**src/rtl/pipe_pkg.sv**
```systemverilog
// Shared constants for the pipeline control unit: state encoding, drain default, counter width.
package pipe_pkg;

    localparam logic [1:0] ST_RUN    = 2'd0;
    localparam logic [1:0] ST_BUBBLE = 2'd1;
    localparam logic [1:0] ST_DRAIN  = 2'd2;
    localparam logic [1:0] ST_HALT   = 2'd3;

    localparam int DRAIN_CYCLES_DEF = 2;
    localparam int CNT_W            = 2;

endpackage

```
**src/rtl/pipe_ctrl.sv**
```systemverilog
// Central load/flush control for the IF/ID, ID/EX, EX/M, M/WB latches and PC.
// Optional memory-wait freeze is compiled in with PIPE_MEMWAIT_EN.
module pipe_ctrl
    import pipe_pkg::*;
#(
    parameter int DRAIN_CYCLES = DRAIN_CYCLES_DEF
) (
    input  logic clk,
    input  logic reset,
    input  logic load_use,
    input  logic br_taken,
    input  logic hlt_ex,
`ifdef PIPE_MEMWAIT_EN
    input  logic mem_busy,
`endif
    output logic pc_ld,
    output logic ifid_ld,
    output logic idex_ld,
    output logic exm_ld,
    output logic mwb_ld,
    output logic ifid_flush,
    output logic idex_flush,
    output logic exm_flush,
    output logic mwb_flush,
    output logic halted
);

    logic [1:0]       state, nxt_state;
    logic [CNT_W-1:0] cnt, nxt_cnt;
    logic             busy;

`ifdef PIPE_MEMWAIT_EN
    assign busy = mem_busy;
`else
    assign busy = 1'b0;
`endif

    always_ff @(posedge clk or negedge reset) begin
        if (!reset) begin
            state  <= ST_RUN;
            cnt    <= '0;
            halted <= 1'b0;
        end else begin
            state  <= nxt_state;
            cnt    <= nxt_cnt;
            halted <= (nxt_state == ST_HALT);
        end
    end

    // Mealy outputs; everything is held low while reset is asserted.
    always_comb begin
        nxt_state  = state;
        nxt_cnt    = cnt;
        pc_ld      = 1'b0;
        ifid_ld    = 1'b0;
        idex_ld    = 1'b0;
        exm_ld     = 1'b0;
        mwb_ld     = 1'b0;
        ifid_flush = 1'b0;
        idex_flush = 1'b0;
        exm_flush  = 1'b0;
        mwb_flush  = 1'b0;
        if (reset) begin
            case (state)
                ST_RUN, ST_BUBBLE: begin
                    if (busy) begin
                        nxt_state = state;
                    end else if (hlt_ex) begin
                        ifid_flush = 1'b1;
                        idex_flush = 1'b1;
                        exm_ld     = 1'b1;
                        mwb_ld     = 1'b1;
                        nxt_cnt    = CNT_W'(DRAIN_CYCLES - 1);
                        nxt_state  = ST_DRAIN;
                    end else if (br_taken) begin
                        pc_ld      = 1'b1;
                        ifid_flush = 1'b1;
                        idex_flush = 1'b1;
                        exm_ld     = 1'b1;
                        mwb_ld     = 1'b1;
                        nxt_state  = ST_RUN;
                    end else if (load_use && state == ST_RUN) begin
                        // Hold PC and IF/ID, inject a bubble into ID/EX.
                        idex_flush = 1'b1;
                        exm_ld     = 1'b1;
                        mwb_ld     = 1'b1;
                        nxt_state  = ST_BUBBLE;
                    end else begin
                        pc_ld     = 1'b1;
                        ifid_ld   = 1'b1;
                        idex_ld   = 1'b1;
                        exm_ld    = 1'b1;
                        mwb_ld    = 1'b1;
                        nxt_state = ST_RUN;
                    end
                end
                ST_DRAIN: begin
                    if (!busy) begin
                        ifid_flush = 1'b1;
                        idex_flush = 1'b1;
                        exm_ld     = 1'b1;
                        mwb_ld     = 1'b1;
                        if (cnt == '0) nxt_state = ST_HALT;
                        else           nxt_cnt   = cnt - CNT_W'(1);
                    end
                end
                default: nxt_state = ST_HALT;
            endcase
        end
    end

endmodule
```
**config.mk**
```make
export PLATFORM = asap7
export DESIGN_NAME = pipe_ctrl
export DESIGN_NICKNAME = d
export VERILOG_FILES = /design/src/rtl/pipe_pkg.sv /design/src/rtl/pipe_ctrl.sv
export SDC_FILE = /design/constraint.sdc
export NUM_CORES = 1
export LEC_CHECK = 0
export ABC_CLOCK_PERIOD_IN_PS = 420
export BUFFER_PORTS_ARGS = -buffer_cell BUFx4_ASAP7_75t_R
export CAP_MARGIN = 30
export CORE_AREA = 1 1 5.1 5.3
export CORNER = TC
export CTS_CLUSTER_SIZE = 12
export DETAILED_ROUTE_END_ITERATION = 6
export DIE_AREA = 0 0 6.1 6.3
export SLEW_MARGIN = 15
export SYNTH_ARGS = -nofsm -noshare
export SYNTH_HDL_FRONTEND = slang
export SYNTH_SLANG_ARGS = --single-unit
```
**constraint.sdc**
```tcl
# times in ps, capacitances in fF
create_clock -name clk -period 420 [get_ports clk]
set_input_delay 63 -clock clk [delete_from_list [all_inputs] [get_ports clk]]
set_output_delay 63 -clock clk [all_outputs]
set_load 3 [all_outputs]
```
==> flow_summary_export.csv, run 1 <==
group,metric,value,unit
drt,ant_nets,0,
power,pwr-share-clk,36.2,%
logic_synthesis,synth.area.top_cells,"DFFASRHQNx1, OA21x2, BUFx2, AND2x2, AO21x1",
placement,dp_slack,174,ps
cts,cts_max_level,1,
power,p_sw,0.0000128,W
grt,grt_remaining_overflow,0,
power,internal_power,0.0000291,W
cts,cts.hold.buffers_added,0,
drt,drc,0,
placement,port_buffers,12,
logic_synthesis,avgSynthCellArea,0.122,sq um
worst_setup_path,cp-end-kind,"primary output",
power,netSwitchingFraction,30.5,%
drt,drt-initial-drc-count,3,
placement,place_area,6.93,sq um
worst_setup_path,worst-setup-path-type,"reg -> out",
power,report.power.total,0.0000419,W
drt,num_vias,367,
die,start_util,31.1,%
flow_run,cap_violations,0,
drt,drt-total-wl,88,microns
cts,cts-root-buf,"BUFx2",
power,combPwrFrac,20.2,%
die,die_h,6.30,microns
placement,place.gp.congestion,0.457,
drt,vias_per_cell,4.22,
cts,cts_sinks,5,
layout,stdcell_area,7.22,sq um
power,powerDensity,5810,nW/um^2
sta,setup_viol,0,
drt,wl_m2,31,microns
sta,period_minus_slack,284,ps
layout,n_antenna_cell,0,
sta,fin_ws,136,ps
hold_path,hold_class,"in -> async",
sta,skew,1.64,ps
worst_setup_path,crit_required,357,ps
die,die_x,6.10,microns
cts,cts_setup_buffers,0,
worst_setup_path,cp.arrival,221,ps
run_status,status,"complete, no violations",
cts,clkTransAtPathRegs,12,ps
worst_setup_path,critical_path.startpoint_type,"flip-flop",
grt,grt_use_total,3.24,%
sta,finalSetupTns,0,ps
power,ir_drop,1.27,mV
placement,dp_hpwl,73.8,microns
layout,mostFrequentLayoutCell,"BUFx4",
worst_setup_path,cp_max_fo,8,
die,core_area,16.4,sq um
sta,fin_crit_sh,67.7,%
grt,grt_pass1_vias,347,
logic_synthesis,yosys.area.top_type_share,37.1,%
cts,cts_tree,"done",
die,io_pins,15,
logic_synthesis,ys_ff_latch,5,
drt,routed-wl-m4,9,microns
power,p_leak,6.53,nW
grt,grt_pass1_wl,148,microns
die,num_rows,15,
sta,relSlewSlack,78.7,%
sta,fmaxAchievable,3.52,GHz
layout,drive_above_1_share,43.9,%
cts,cts-buffers-inserted,3,
sta,slew_viol_final,0,
layout,area_delta_synth_final,41.4,%
logic_synthesis,synthCells,42,
logic_synthesis,yosys.area.top_type,"DFFASRHQNx1",
logic_synthesis,ys_seq_area_share,37.1,%
sta,rsz0062_at_grt,"false",
layout,fin_util,44.0,%
cts,clk_path_buf_depth,2,
layout,most-common-layout-cells,"BUFx4, INVx1, DFFASRHQNx1, TIEHIx1, BUFx2",
cts,ctsResizeCount,0,
drt,dr.pass1.iters,3,
logic_synthesis,ys_types,22,
grt,grt_max_degree,17,
layout,nets,63,
logic_synthesis,syn_area,5.10,sq um
drt,wl_per_cell,1.01,microns
cts,clock_latency,36,ps
logic_synthesis,yosysWarnings,1,
power,seqPwrFrac,43.6,%
die,dieArea,38.4,sq um
sta,worst_pin_slew,68.3,ps
sta,hold_viol,0,
drt,wl_m3,42,microns
sequential cells by signal (all words and copies together), names as in the netlist:
signal  cells
cnt         2
state       2
halted      1
power groups by stage:
stage / sequential (W) / combinational (W) / clock [W]
after global routing: 0.0000186 / 0.00000916 / 0.0000159
after global placement: 0.0000186 / 0.00000843 / 0
after floorplan: 0.0000184 / 0.00000695 / 0
final: 0.0000183 / 0.00000846 / 0.0000152
after detailed placement: 0.0000186 / 0.00000855 / 0
after CTS: 0.0000184 / 0.00000857 / 0.0000154
path summary, 6_finish.rpt:
kind | startpoint | to | slack [ps] | cells after the start
max in group asynchronous | reset | cnt[1] | 376 | 1
hold / removal | reset | state[1] | 30 | 1
min in group clk | reset | cnt[1] | 61 | 2
setup / recovery | state[1] | idex_flush | 136 | 4
setup reg to reg | state[0] | halted | 230 | 3
hold reg to reg | cnt[1] | cnt[1] | 63 | 1
layout make-up:
type,instances,area [sq um]
Tie cell,7,0.306
Clock buffer,4,0.292
Tap cell,30,0.875
Timing Repair Buffer,12,1.22
Fill cell,99,9.19
Multi-Input combinational cell,23,2.35
Sequential cell,5,1.90
Inverter,6,0.277
routing by layer:
| metal | GRT usage [%] | vias to the layer above | part of all wire (%) |
|---|---|---|---|
| M4 | 2.98 | 9 | 10 |
| M2 | 6.49 | 181 | 35 |
| M6 | 0 | 0 | 0 |
| M5 | 1.63 | 0 | 4.5 |
| M3 | 5.21 | 19 | 48 |
| M1 | - | 158 | - |
| M7 | 0 | - | 0 |
critical path: stages (launching register included):
cell and delay [ps]:
DFFASRHQNx1 83, INVx2 20, OR3x1 33, AO21x1 21, BUFx4 28
stage by stage:
stage | instances | hold slack, ps
after floorplan | 47 | 41.8
after global placement | 83 | 63.1
after detailed placement | 83 | 64.9
after CTS | 87 | 30.1
after global routing | 87 | 30.2
final | 87 | 29.7
kinds of logic (layout without fill, tap and decap cells):
| group | count (synthesis) | count (layout) | share of synthesized area, % |
|---|---|---|---|
| other cells | 2 | 7 | 1.71 |
| compound gates | 10 | 10 | 21.1 |
| simple gates | 13 | 13 | 24.9 |
| buf+inv | 12 | 22 | 15.1 |
| flops | 5 | 5 | 37.1 |
cell usage after synthesis (all sizes together):
cell and count:
OR3 1, NAND3 1, INV 6, BUF 6
AND3 2, AOI22 1, AO21 4, AO221 1
OA21 3, OR2 1, TIEHI 1, AOI21 1
AND5 1, AND4 2, TIELO 1, DFFASRHQN 5
NAND2 2, AND2 3
Note: power is estimated with default switching activity, not from simulation.
==> run 2: changes to the inputs <==
- ABC_AREA: default -> 1
- ABC_CLOCK_PERIOD_IN_PS: 420 -> 260
- clock period: 420 -> 260 ps (I/O delays scaled with it)
==> run 2 against run 1 <==
Effect of this change: register-to-register slack worse by 170 ps; clock-buffer cell count unchanged; total power up 86%; hold slack worse by 26 ps; synthesized area up 11%; highest routed layer unchanged; sequential share of layout area down 3.6 points; flip-flop and latch count unchanged; non-clock buffer count up 3; global-route usage down 0.17 points; critical path type unchanged; largest power group unchanged; critical endpoint unchanged.
==> flow_summary_export.csv, run 2 <==
group,metric,value,unit
drt,drt-total-wl,87,microns
grt,grt_remaining_overflow,0,
placement,port_buffers,12,
power,powerDensity,9320,nW/um^2
worst_setup_path,reg2reg_setup_slack,63,ps
layout,most-common-layout-cells,"BUFx4, INVx1, DFFASRHQNx1, TIEHIx1",
layout,fin_util,50.9,%
die,dieArea,38.4,sq um
cts,clk_path_buf_depth,2,
worst_setup_path,cp_max_fo,6,
layout,area_delta_synth_final,47.7,%
worst_setup_path,worst-setup-path-type,"reg -> out",
placement,dp_hpwl,80.2,microns
sta,skew,1.46,ps
sta,fin_crit_sh,97.2,%
worst_setup_path,crit_required,221,ps
cts,cts_sinks,5,
sta,worst_pin_slew,57.1,ps
logic_synthesis,ys_types,22,
layout,largestRegisters,"cnt (2), state (2), halted (1)",
worst_setup_path,cp-end-kind,"primary output",
die,die_x,6.10,microns
layout,n_antenna_cell,0,
grt,grt_pass1_vias,381,
placement,place.gp.congestion,0.463,
grt,grt_use_total,3.06,%
logic_synthesis,avgSynthCellArea,0.118,sq um
worst_setup_path,r2r-end,"halted",
sta,relSlewSlack,82.2,%
sta,fmaxAchievable,3.96,GHz
cts,cts-buffers-inserted,3,
logic_synthesis,syn_area,5.66,sq um
sta,period_minus_slack,253,ps
drt,ant_nets,0,
logic_synthesis,ys_ff_latch,5,
cts,cts-root-buf,"BUFx2",
sta,fin_ws,7.22,ps
placement,dp_slack,31.8,ps
drt,drc,0,
logic_synthesis,ys_seq_area_share,33.5,%
power,ir_drop,1.68,mV
sta,rsz0062_at_grt,"false",
die,io_pins,15,
drt,wl_per_cell,0.888,microns
logic_synthesis,ys.flop_type,"DFFASRHQNx1",
logic_synthesis,synthCells,48,
sta,setup_viol,0,
placement,place_area,7.77,sq um
grt,use_m4,1.72,%
power,p_leak,7.97,nW
cts,cts_tree,"done",
worst_setup_path,critical_path.startpoint_type,"flip-flop",
die,core_area,16.4,sq um
placement,dpl.cell_count,92,
drt,vias_per_cell,3.97,
logic_synthesis,yosys-top-cells-count,"INVx1, DFFASRHQNx1, BUFx2, NAND2x1, NOR2x1",
layout,nets,74,
sta,hold_viol,0,
worst_setup_path,rr_worst_depth,5,
sta,finalSetupTns,0,ps
layout,stdcell_area,8.35,sq um
logic_synthesis,yosys.area.top_type,"DFFASRHQNx1",
worst_setup_path,cp.arrival,214,ps
flow_run,cap_violations,0,
logic_synthesis,async_reset_ff_share,100,%
layout,drive_above_1_share,42.6,%
layout,mostFrequentLayoutCell,"BUFx4",
layout,stdcell_count,98,
drt,dr.pass1.iters,2,
hold_path,hold_class,"in -> async",
die,die_h,6.30,microns
die,num_rows,15,
logic_synthesis,yosys.area.top_type_share,33.5,%
logic_synthesis,yosysWarnings,1,
drt,drt-initial-drc-count,2,
grt,grtUsagem3,5.37,%
grt,grt_pass1_wl,146,microns
worst_setup_path,r2r-start,"state[1]",
grt,grtUsagem2,6.28,%
cts,clkTransAtPathRegs,11,ps
cts,clock_latency,35,ps
run_status,status,"complete, no violations",
sta,slew_viol_final,0,
die,start_util,34.5,%
logic_synthesis,synth.area.top_cells,"DFFASRHQNx1, INVx1, NAND2x1, NOR2x1, OAI21x1",
cts,cts_max_level,1,
drt,num_vias,389,
grt,busiest_layer,"M2",
grt,grt_max_degree,11,
cts,cts.hold.buffers_added,0,
logic_synthesis,synth_most_common_cell,"INVx1",
-- run 2: cell families (layout without fill, tap and decap cells) --
kind of cell | Yosys count | in the layout | synth area share (%)
simple gates | 18 | 18 | 34.8
buf+inv | 16 | 31 | 16.0
compound gates | 7 | 7 | 14.2
flops | 5 | 5 | 33.5
other cells | 2 | 7 | 1.55
-- run 2: worst max-delay path by stage --
stage	from	endpoint	cells past startpoint
floorplan	state[1]	ifid_ld	3
global placement	state[1]	idex_flush	5
detailed placement	state[1]	idex_flush	5
CTS	state[1]	idex_flush	5
global route	state[1]	idex_flush	5
finish	state[1]	idex_flush	5
-- run 2: worst max-delay path, stage by stage, from the launching register on --
cell and delay [ps]:
DFFASRHQNx1 78, NAND2x1 34, INVx3 13, NAND2x2 13, AO22x2 23, BUFx6f 17
-- run 2: repair_timing --
item	CTS	global route
setup buffers	1	1
endpoints found under the setup margin	2	2
pin swaps	2	2
hold endpoints to repair	0	0
gates resized for setup	0	4
-- run 2: cell type report --
type | instances | area [sq um]
clock buffer | 4 | 0.292
fill | 93 | 8.05
inverter | 12 | 0.612
multi-input combinational | 25 | 2.83
sequential | 5 | 1.90
tap | 30 | 0.875
tie | 7 | 0.306
timing repair buffer | 15 | 1.55
-- run 2: power breakdown --
group / leakage, nW / switching [W] / internal (W) / total [W]
clock network: 0.273 / 0.00000865 / 0.0000154 / 0.0000240
logic: 6.74 / 0.0000126 / 0.00000907 / 0.0000217
registers: 0.955 / 0.00000589 / 0.0000262 / 0.0000321
-- run 2: metal layers --
| metal | vias to the layer above | routed length (microns) |
|---|---|---|
| M6 | 0 | 0 |
| M3 | 24 | 38 |
| M1 | 172 | - |
| M4 | 6 | 13 |
| M7 | - | 0 |
| M2 | 187 | 32 |
| M5 | 0 | 3 |
-- run 2: through the flow --
step	total power, W	hold slack (ps)
after detailed placement	0.0000540	41.8
after global placement	0.0000540	41.7
after floorplan	0.0000503	17.8
after CTS	0.0000779	3.22
after global routing	0.0000808	2.61
final	0.0000778	3.32
==> run 3: changes to the inputs <==
--- a/constraint.sdc
+++ b/constraint.sdc
@@ -4,2 +4,2 @@
 set_output_delay 39 -clock clk [all_outputs]
-set_load 3 [all_outputs]
+set_load 1 [all_outputs]
==> run 3 against run 2 <==
Effect of this change: flip-flop and latch count stayed put; sequential share of layout area is 0.32 points higher; critical path type unchanged; clock power hardly changed; highest routed layer unchanged; sequential power hardly changed; combinational power is 2% lower; hold slack hardly changed; first-iteration DRC count stayed put; die area stayed put.
==> flow_summary_export.csv, run 3 (synthesis gave the netlist of run 2 again) <==
group,metric,value,unit
worst_setup_path,worst-setup-path-type,"reg -> out",
grt,grt_use_total,3.06,%
worst_setup_path,cp_slowest_cell,"DFFASRHQNx1",
layout,most-common-layout-cells,"BUFx4, INVx1, DFFASRHQNx1, TIEHIx1",
flow_run,cap_violations,0,
layout,nets,74,
cts,clkTransAtPathRegs,11,ps
sta,worst_pin_slew,56.9,ps
sta,skew,1.46,ps
worst_setup_path,crit_required,221,ps
hold_path,hold_class,"in -> async",
layout,largestRegisters,"cnt (2), state (2), halted (1)",
cts,cts_sinks,5,
grt,grt_pass1_vias,383,
worst_setup_path,rr_worst_depth,5,
die,die_h,6.30,microns
die,die_x,6.10,microns
cts,cts_tree,"done",
cts,clk_path_buf_depth,2,
sta,fin_crit_sh,97.1,%
layout,mostFrequentLayoutCell,"BUFx4",
die,io_pins,15,
placement,port_buffers,12,
cts,cts.hold.buffers_added,0,
sta,relSlewSlack,82.2,%
cts,ctsResizeCount,0,
layout,fillCellCount,95,
cts,cts_max_level,1,
drt,vias_per_cell,3.98,
drt,ant_nets,0,
grt,grt_remaining_overflow,0,
die,dieArea,38.4,sq um
die,num_rows,15,
cts,cts-buffers-inserted,3,
worst_setup_path,reg2reg_setup_slack,65,ps
sta,setup_viol,0,
placement,place.gp.congestion,0.463,
drt,num_vias,390,
layout,n_antenna_cell,0,
cts,cts-root-buf,"BUFx2",
sta,fmaxAchievable,3.96,GHz
drt,dr.pass1.iters,2,
cts,clock_latency,35,ps
die,start_util,34.5,%
drt,drt-total-wl,86,microns
worst_setup_path,cp.arrival,213,ps
worst_setup_path,r2r-end,"halted",
worst_setup_path,worstPathCellList,"OAI21x1, INVx4, AO22x2, BUFx4",
worst_setup_path,cp-end-kind,"primary output",
sta,timing.hold.ws,3.29,ps
power,ir_drop,1.68,mV
sta,hold_viol,0,
grt,grt_max_degree,11,
sta,period_minus_slack,252,ps
worst_setup_path,worstSetupPathDepth,4,
sta,rsz0062_at_grt,"false",
worst_setup_path,slowest_delay,78,ps
worst_setup_path,critPathBufInv,2,
run_status,status,"complete, no violations",
layout,drive_above_1_share,41.2,%
grt,grt_pass1_wl,146,microns
layout,area_delta_synth_final,45.6,%
drt,drc,0,
die,core_area,16.4,sq um
power,p_leak,7.70,nW
placement,dp_hpwl,80.2,microns
sta,slew_viol_final,0,
sta,finalSetupTns,0,ps
worst_setup_path,r2r-start,"state[1]",
worst_setup_path,critical_path.startpoint_type,"flip-flop",
drt,wl_per_cell,0.878,microns
drt,drt-initial-drc-count,2,
worst_setup_path,cp_max_fo,6,
power,powerDensity,9390,nW/um^2
worst_setup_path,cpLargestDelayFamily,"flip-flops",
## run 3: changes by cell type in the layout (fill, tap and decap cells not counted)
cell and change:
NAND2x1 +1, BUFx6f -1, BUFx4f -1, NAND2x2 -1, BUFx4 +2
## run 3: power by group
part	internal, W	switching (W)
Clock	0.0000154	0.00000865
Combinational	0.00000907	0.0000121
Sequential	0.0000262	0.00000589
Total	0.0000507	0.0000267
## run 3: worst max path at each step
stage / start / to / slack (ps)
detailed placement: state[1] / idex_flush / 35
CTS: state[1] / idex_flush / 0.2
finish: state[1] / idex_flush / 8
global route: state[1] / idex_flush / 0.6
floorplan: state[1] / idex_flush / 52
global placement: state[1] / idex_flush / 36
## run 3: per-stage QoR
stage | worst slack, ps | area, sq um | utilization [%] | total power, W | cells
after floorplan | 51.8 | 5.88 | - | 0.0000499 | 53
after global placement | 35.6 | 7.77 | 47.4 | 0.0000536 | 92
after detailed placement | 34.6 | 7.77 | 47.4 | 0.0000537 | 92
after CTS | 0.211 | 8.15 | 49.7 | 0.0000775 | 97
after global routing | 0.572 | 8.24 | 50.2 | 0.0000803 | 98
final | 7.64 | 8.24 | 50.2 | 0.0000774 | 98
## run 3: final cells by class
type | instances | area, sq um | area share [%]
timing repair buffer | 15 | 1.49 | 18.1
sequential | 5 | 1.90 | 23.0
inverter | 12 | 0.612 | 7.43
tap | 30 | 0.875 | 10.6
clock buffer | 4 | 0.292 | 3.54
multi-input combinational | 25 | 2.77 | 33.6
tie | 7 | 0.306 | 3.72
## run 3: layer usage
| layer | wire [microns] | GRT usage, % | vias to the layer above |
|---|---|---|---|
| M1 | - | - | 172 |
| M2 | 31 | 6.28 | 190 |
| M3 | 37 | 5.37 | 22 |
| M4 | 13 | 1.72 | 6 |
| M5 | 3 | 1.85 | 0 |
| M6 | 0 | 0 | 0 |
| M7 | 0 | 0 | - |
## run 3: what timing repair did
item / 4_1_cts / 5_1_grt
setup buffers: 1 / 1
pin swaps: 1 / 1
endpoints found under the setup margin: 2 / 2
endpoints found under the hold margin: 0 / 0
